**config.mk**
```make
export PLATFORM = ihp-sg13g2
export DESIGN_NAME = mux_before_register_file
export DESIGN_NICKNAME = d
export VERILOG_FILES = /design/src/rtl/mips_pkg.sv /design/src/rtl/mux_before_register_file_dest_pipe_reg.sv /design/src/rtl/mux_before_register_file.sv
export SDC_FILE = /design/constraint.sdc
export NUM_CORES = 1
export LEC_CHECK = 0
export ABC_AREA = 1
export BUFFER_PORTS_ARGS = -buffer_cell sg13g2_buf_1
export CAP_MARGIN = 25
export CORE_AREA = 18 18 81 84
export CTS_CLUSTER_SIZE = 4
export DETAILED_ROUTE_END_ITERATION = 16
export DIE_AREA = 0 0 99 102
export GPL_TIMING_DRIVEN = 1
export SLEW_MARGIN = 20
export SYNTH_ARGS = -nofsm -noshare
export SYNTH_HDL_FRONTEND = slang
export SYNTH_HIERARCHICAL = 1
export SYNTH_SLANG_ARGS = --single-unit
```
**constraint.sdc**
```tcl
create_clock -name clk -period 1.2 [get_ports clk]
set_clock_uncertainty 0.05 [all_clocks]
set_input_delay 0.24 -clock clk [delete_from_list [all_inputs] [get_ports clk]]
set_output_delay 0.24 -clock clk [all_outputs]
set_load 0.005 [all_outputs]
```
**src/rtl/mips_pkg.sv**
```systemverilog
// Shared MIPS datapath types: register-address width, link register index,
// and the RegDst encoding used by the destination selector.
package mips_pkg;

  localparam int REG_ADDR_W = 5;
  localparam int LINK_REG   = 31;

  typedef logic [REG_ADDR_W-1:0] reg_addr_t;

  typedef enum logic {
    REGDST_RT = 1'b0,
    REGDST_RD = 1'b1
  } regdst_e;

endpackage

```
**src/rtl/mux_before_register_file_dest_pipe_reg.sv**
```systemverilog
// One-stage destination pipeline register with reset > flush > stall > load priority.
// Reset and flush both clear the stage; stall holds it.
module dest_pipe_reg
  import mips_pkg::*;
(
  input  logic      clk,
  input  logic      reset,
  input  logic      i_stall,
  input  logic      i_flush,
  input  reg_addr_t i_addr,
  input  logic      i_valid,
  input  logic      i_write,
  output reg_addr_t o_addr,
  output logic      o_valid,
  output logic      o_write
);

  reg_addr_t r_addr;
  logic      r_valid;
  logic      r_write;

  always_ff @(posedge clk) begin
    if (reset || i_flush) begin
      r_addr  <= '0;
      r_valid <= 1'b0;
      r_write <= 1'b0;
    end else if (!i_stall) begin
      r_addr  <= i_addr;
      r_valid <= i_valid;
      r_write <= i_write;
    end
  end

  assign o_addr  = r_addr;
  assign o_valid = r_valid;
  assign o_write = r_write;

endmodule

```
**src/rtl/mux_before_register_file.sv**
```systemverilog
// Destination-register selector (rt/rd by RegDst) feeding the register-file write port,
// plus a registered copy for write-back. Optional JAL/JALR link override: MUX_REG_FILE_LINK_EN.
module mux_before_register_file
  import mips_pkg::*;
(
  input  logic      clk,
  input  logic      reset,
  input  logic      RegDst,
  input  reg_addr_t rt,
  input  reg_addr_t rd,
`ifdef MUX_REG_FILE_LINK_EN
  input  logic      Link,
`endif
  // in_valid marks a decoded instruction this cycle; there is no ready, the
  // stage accepts every cycle unless stall holds it or flush squashes it.
  input  logic      in_valid,
  input  logic      reg_write_in,
  input  logic      stall,
  input  logic      flush,
  output reg_addr_t WriteRegister,
  output reg_addr_t write_register_q,
  output logic      reg_write_q,
  output logic      valid_q,
  output logic      zero_dest
);

  reg_addr_t w_sel;
  logic      w_zero;
  logic      w_write_qual;

  always_comb begin
    w_sel = (regdst_e'(RegDst) == REGDST_RD) ? rd : rt;
`ifdef MUX_REG_FILE_LINK_EN
    if (Link) w_sel = reg_addr_t'(LINK_REG);
`endif
  end

  // $zero is hardwired, so a write to it is never presented downstream.
  assign w_zero       = (w_sel == '0);
  assign w_write_qual = reg_write_in & in_valid & ~w_zero;

  assign WriteRegister = w_sel;
  assign zero_dest     = w_zero;

  dest_pipe_reg u_dest_pipe_reg (
    .clk     (clk),
    .reset   (reset),
    .i_stall (stall),
    .i_flush (flush),
    .i_addr  (w_sel),
    .i_valid (in_valid),
    .i_write (w_write_qual),
    .o_addr  (write_register_q),
    .o_valid (valid_q),
    .o_write (reg_write_q)
  );

endmodule

```
==> impl_metrics.toml, run 1 <==
[power]
vdd_drop_max_mv = 1.039
power_per_cell_area_nw_per_um2 = 445.0
leakagePower_nw = 176.6

[clock_network]
cts_setup_buffers = 0
h-tree-depth = 1
clkTransAtPathRegs_ps = 50
cts_tree = "built"
cts-buffers-inserted = 3
cts_hold_buf = 0
cts_root_buffer = "buf_2"
cts_buffer_depth = 2
cts_sinks = 7
clk_latency_ps = 150

[yosys]
ys_types = 13
synth_warnings = 4
yosys_register_bits = 7
yosysTopAreaCell = "dfrbpq_1"
synth_most_common_cell = "nand2_1"
synth.area.top_cells = "dfrbpq_1 (39%), nand2_1 (21%), inv_1 (11%)"
syn-instance-count = 76
ys_seq_area_share_pct = 39.05
synth_area_um2 = 878.2
netlist.area_leader.share_pct = 39.05
ys.flop_type = "dfrbpq_1"
synth_commonest_cells = "nand2_1 (26), inv_1 (17), dfrbpq_1 (7), nand2_2 (7), nor2b_1 (7)"
avgSynthCellArea_um2 = 11.55

[placed_design]
port_buffers = 29
placed_area_um2 = 1132
routabilityCongestion = 0.5657
dpl_worst_slack_ps = 60.48
place_hpwl_mm = 1.735

[finish]
drive_above_1_share_pct = 14.78
final_area_um2 = 1167
area_growth_pct = 32.85
final_util_pct = 29.10
final_nets = 133
num_antenna_cells = 0

[die]
dieArea_um2 = 10100
fp-row-count = 17
core-area_um2 = 4010
die_y_um = 102
pin_count = 30
start_util_pct = 21.90
taps = 0
die_x_um = 99

[timing]
fanout_violations = 0
slew_violations = 0
hold_ws_ps = 261.6
tns_ps = 0
hold_viol_final = 0
relSlewSlack_pct = 93.52
rsz0062_at_grt = "no"
setup_violations = 0
max_freq_ghz = 0.9359
worstMarginPinSlew_ps = 162.5
worst_slack_ps = 131.5
min_period_ps = 1068
finalCritPeriodShare_pct = 89.04

[critical_path]
r2r_end = "u_dest_pipe_reg/o_addr[4]"
reg2reg_from = "u_dest_pipe_reg/o_addr[4]"
startpoint_type = "primary input"
cp_top_family = "simple AND/OR/NAND/NOR gates"
path_buf_inv = 3
reg2reg_depth = 4
worst-path-max-fanout = 8
endpoint_kind = "output port"
crit_required_ps = 910
crit_top_cell = "nand2_2"
cp_slowest_cell = "nor2b_2"
criticalPathCategory = "in -> out"
crit_chain = "buf_2 -> inv_4 -> nand2_2 -> nand2_2 -> nor2_1 -> nor2b_2 -> buf_1"
slowest_delay_ps = 130
arrival_ps = 780
crit_cells = 7
rrSetupSlack_ps = 670

[route]
antenna_left = 0
dr_wl_metal3_um = 929
wl_per_cell_um = 16.89
vias = 482
drc = 0
metal2_length_mm = 1.012
route.metal4.wl_um = 0
vias_per_cell = 4.191
finalWirelength_mm = 1.942
dr.pass1.iters = 3
initialDrtViolationCount = 28

[global_routing]
grt_pass1_vias = 521
antenna_found_initial = 0
grt_max_degree = 9
grt_use_total_pct = 3.014
grt_pass1_wl_mm = 3.196
grt_overflow = 0
use_metal2_pct = 7.804
grt_util_metal4_pct = 0
grt_busiest_layer = "Metal2"
use_metal3_pct = 4.571

[run]
maxCapViolations = 0

[min_path]
holdPathEnd = "u_dest_pipe_reg/o_addr[3]"
min_path_cells = 4
hp-class = "in -> reg"
hp-start = "flush"

[status]
status = "complete, no violations"
==> cell type report <==
cell class	count	area, um^2
clock buffers	3	27.22
repair buffers	29	212.3
inverters	19	110.7
fillers	304	2843
multi-input cells	49	417.3
tie cells	7	50.80
flip-flops and latches	7	342.9
clock inverters	1	5.443
==> layout by cell type (no fill, tap or decap), drive strengths merged <==
cell type	n
nand2b	2
buf	32
nor2	4
inv	20
nor2b	9
o21ai	1
dfrbpq	7
tiehi	7
nand2	33
==> what timing repair did <==
action                     in CTS  in global routing
setup endpoints to repair       0                  1
resized for setup               0                  1
hold endpoints to repair        0                  0
==> metal layers <==
| layer | share of wire [%] | vias up |
|---|---|---|
| Metal1 | - | 287 |
| Metal2 | 52 | 195 |
| Metal3 | 48 | 0 |
| Metal4 | 0 | 0 |
| Metal5 | 0 | - |
==> stage by stage <==
step | cells | total power [mW]
after floorplan | 82 | 0.3828
after global placement | 111 | 0.4174
after detailed placement | 111 | 0.4192
after CTS | 115 | 0.5254
after global routing | 115 | 0.5511
final | 115 | 0.5192
==> where the power goes <==
| group | internal [mW] | switching, mW |
|---|---|---|
| clock | 0.0518 | 0.0535 |
| combinational | 0.0404 | 0.0449 |
| sequential | 0.326 | 0.00237 |
| total | 0.418 | 0.101 |
==> worst register-to-register path, stage delays in order (launching register included) <==
cell,delay (ps)
dfrbpq_1,190
inv_1,30
nand2_1,30
nand2_1,50
nor2b_1,60
==> worst max-delay path by stage <==
stage           start                      end
2_1_floorplan   rt[0]  u_dest_pipe_reg/o_write
6_report       RegDst                zero_dest
5_1_grt        RegDst                zero_dest
4_1_cts        RegDst                zero_dest
3_3_place_gp   RegDst                zero_dest
3_5_place_dp   RegDst                zero_dest
==> registers in the layout, summed over array words and instances (netlist names) <==
signal                   count
u_dest_pipe_reg/o_write      1
u_dest_pipe_reg/o_addr       5
u_dest_pipe_reg/o_valid      1
==> kinds of logic (layout without fill, tap and decap cells) <==
group / after synthesis / count (layout) / synth area share [%]
buffers and inverters: 19 / 52 / 12.60
DFF: 7 / 7 / 39.05
and+or+nand+nor: 48 / 48 / 46.49
other: 1 / 7 / 0.8264
AOI/OAI and AO/OA: 1 / 1 / 1.033
(Power assumes the default switching activity.)
==> run 2: changes to the inputs <==
--- a/config.mk
+++ b/config.mk
@@ -5,7 +5,7 @@
 export SDC_FILE = /design/constraint.sdc
 export NUM_CORES = 1
 export LEC_CHECK = 0
-export ABC_AREA = 1
+export ABC_AREA = 0
 export BUFFER_PORTS_ARGS = -buffer_cell sg13g2_buf_1
 export CAP_MARGIN = 25
 export CORE_AREA = 18 18 81 84
==> impl_metrics.toml, run 2 <==
[route]
initialDrtViolationCount = 19
drc = 0
antenna_left = 0
finalWirelength_mm = 1.899
dr.pass1.iters = 4
wl_per_cell_um = 21.83
vias_per_cell = 4.931
vias = 429

[placed_design]
routabilityCongestion = 0.5586
dpl_worst_slack_ps = 103.6
port_buffers = 29
place_hpwl_mm = 1.760

[yosys]
ys.flop_type = "dfrbpq_1"
synth_warnings = 4
netlist.area_leader.share_pct = 39.71
synth.area.top_cells = "dfrbpq_1 (40%), a21oi_2 (12%), mux2_2 (12%)"
synth_commonest_cells = "nand2_1 (8), a21oi_2 (7), dfrbpq_1 (7), nand2b_1 (7), mux2_2 (5)"
synth_most_common_cell = "nand2_1"
ys_types = 17
yosys_register_bits = 7
synth_area_um2 = 863.7
ys_seq_area_share_pct = 39.71
syn-instance-count = 48
avgSynthCellArea_um2 = 17.99
yosysTopAreaCell = "dfrbpq_1"

[critical_path]
rrSetupSlack_ps = 710
endpoint_kind = "output port"
worst-path-max-fanout = 7
cp_slowest_cell = "buf_1"
arrival_ps = 810
crit_required_ps = 910
crit_chain = "buf_1 -> nor2b_1 -> a21o_1 -> and2_1 -> buf_1"
crit_top_cell = "buf_1"
startpoint_type = "primary input"
slowest_delay_ps = 140
criticalPathCategory = "in -> out"

[power]
internal-power_mw = 0.4122
switching_share_pct = 18.04
power_per_cell_area_nw_per_um2 = 462.1
pwr-share-seq_pct = 64.7
comb_power_share_pct = 14.7
vdd_drop_max_mv = 1.283
power.total_mw = 0.5031
leakagePower_nw = 182.1
p_clk_share_pct = 20.6
switchingPower_mw = 0.09074

[timing]
worst_slack_ps = 102.4
tns_ps = 0
fanout_violations = 0
hold_ws_ps = 240.4
slew_violations = 0
max_freq_ghz = 0.9111
setup_violations = 0
finalCritPeriodShare_pct = 91.47
min_period_ps = 1098
worstMarginPinSlew_ps = 219.6
hold_viol_final = 0
rsz0062_at_grt = "no"
relSlewSlack_pct = 91.24

[finish]
seq_area_um2 = 342.9
largest_reg_flops = 5
drive_above_1_share_pct = 18.39
final_util_pct = 27.15
final_nets = 105
multiInputGateArea_um2 = 430.0
area_growth_pct = 26.05
num_antenna_cells = 0
layout_commonest_cell = "buf_1"
mostFrequentLayoutCells = "buf_1 (32), nand2_1 (8)"
num-fill-cells = 299

[clock_network]
cts_hold_buf = 0
cts-buffers-inserted = 3
cts_sinks = 7
cts_buffer_depth = 2
clkTransAtPathRegs_ps = 40
cts_setup_buffers = 0
ctsResizeCount = 0
h-tree-depth = 1
cts_root_buffer = "buf_2"
cts_tree = "built"
clk_latency_ps = 150

[die]
die_y_um = 102
die_x_um = 99
core-area_um2 = 4010
dieArea_um2 = 10100
taps = 0
pin_count = 30
fp-row-count = 17
start_util_pct = 21.54

[global_routing]
grt_overflow = 0
grt_use_total_pct = 2.837
grt_max_degree = 8
grt_pass1_wl_mm = 3.060
antenna_found_initial = 0
grt_pass1_vias = 492

[min_path]
hp-class = "in -> reg"

[run]
maxCapViolations = 0

[status]
status = "complete, no violations"
run 2: cells by family after synthesis:
logic type	Yosys count	synth area share, %
AND/OR/NAND/NOR	22	22.48
AO/OA/AOI/OAI	10	15.76
flip-flops	7	39.71
multiplexers	5	11.55
buffers and inverters	3	9.664
other	1	0.8403
run 2: layout make-up:
cell class	count	share of cell area [%]
clock buffers	3	2.500
clock inverters	1	0.5000
multi-input cells	37	39.50
flip-flops and latches	7	31.50
tie cells	7	4.667
repair buffers	32	21.33
run 2: critical path: cells and delay by family:
kind	cells	cell delay, ps
buffers and inverters	2	220
AOI/OAI and AO/OA	1	130
and+or+nand+nor	2	220
run 2: final timing paths:
path	startpoint	to	cells after the start
setup / recovery	RegDst	zero_dest	5
hold / removal	in_valid	u_dest_pipe_reg/o_valid	3
setup reg to reg	u_dest_pipe_reg/o_addr[1]	u_dest_pipe_reg/o_addr[1]	2
hold reg to reg	u_dest_pipe_reg/o_addr[2]	u_dest_pipe_reg/o_addr[2]	2
run 2: metal layers:
metal / track usage (%) / vias to the layer above / routed length [um]
Metal5: 0 / - / 0
Metal1: - / 235 / -
Metal4: 0 / 0 / 16
Metal3: 5.425 / 8 / 998
Metal2: 5.924 / 186 / 884
run 2: per-stage QoR:
| step | cells | instance area [um^2] |
|---|---|---|
| floorplan | 54 | 907.2 |
| global placement | 83 | 1056 |
| detailed placement | 83 | 1056 |
| CTS | 87 | 1089 |
| global route | 87 | 1089 |
| finish | 87 | 1089 |
run 2: power by group through the flow:
stage / Combinational [mW] / Sequential [mW] / Clock (mW)
3_5_place_dp: 0.0750 / 0.330 / 0
2_1_floorplan: 0.0516 / 0.330 / 0
4_1_cts: 0.0752 / 0.325 / 0.106
3_3_place_gp: 0.0740 / 0.330 / 0
5_1_grt: 0.0834 / 0.325 / 0.120
6_report: 0.0741 / 0.325 / 0.104
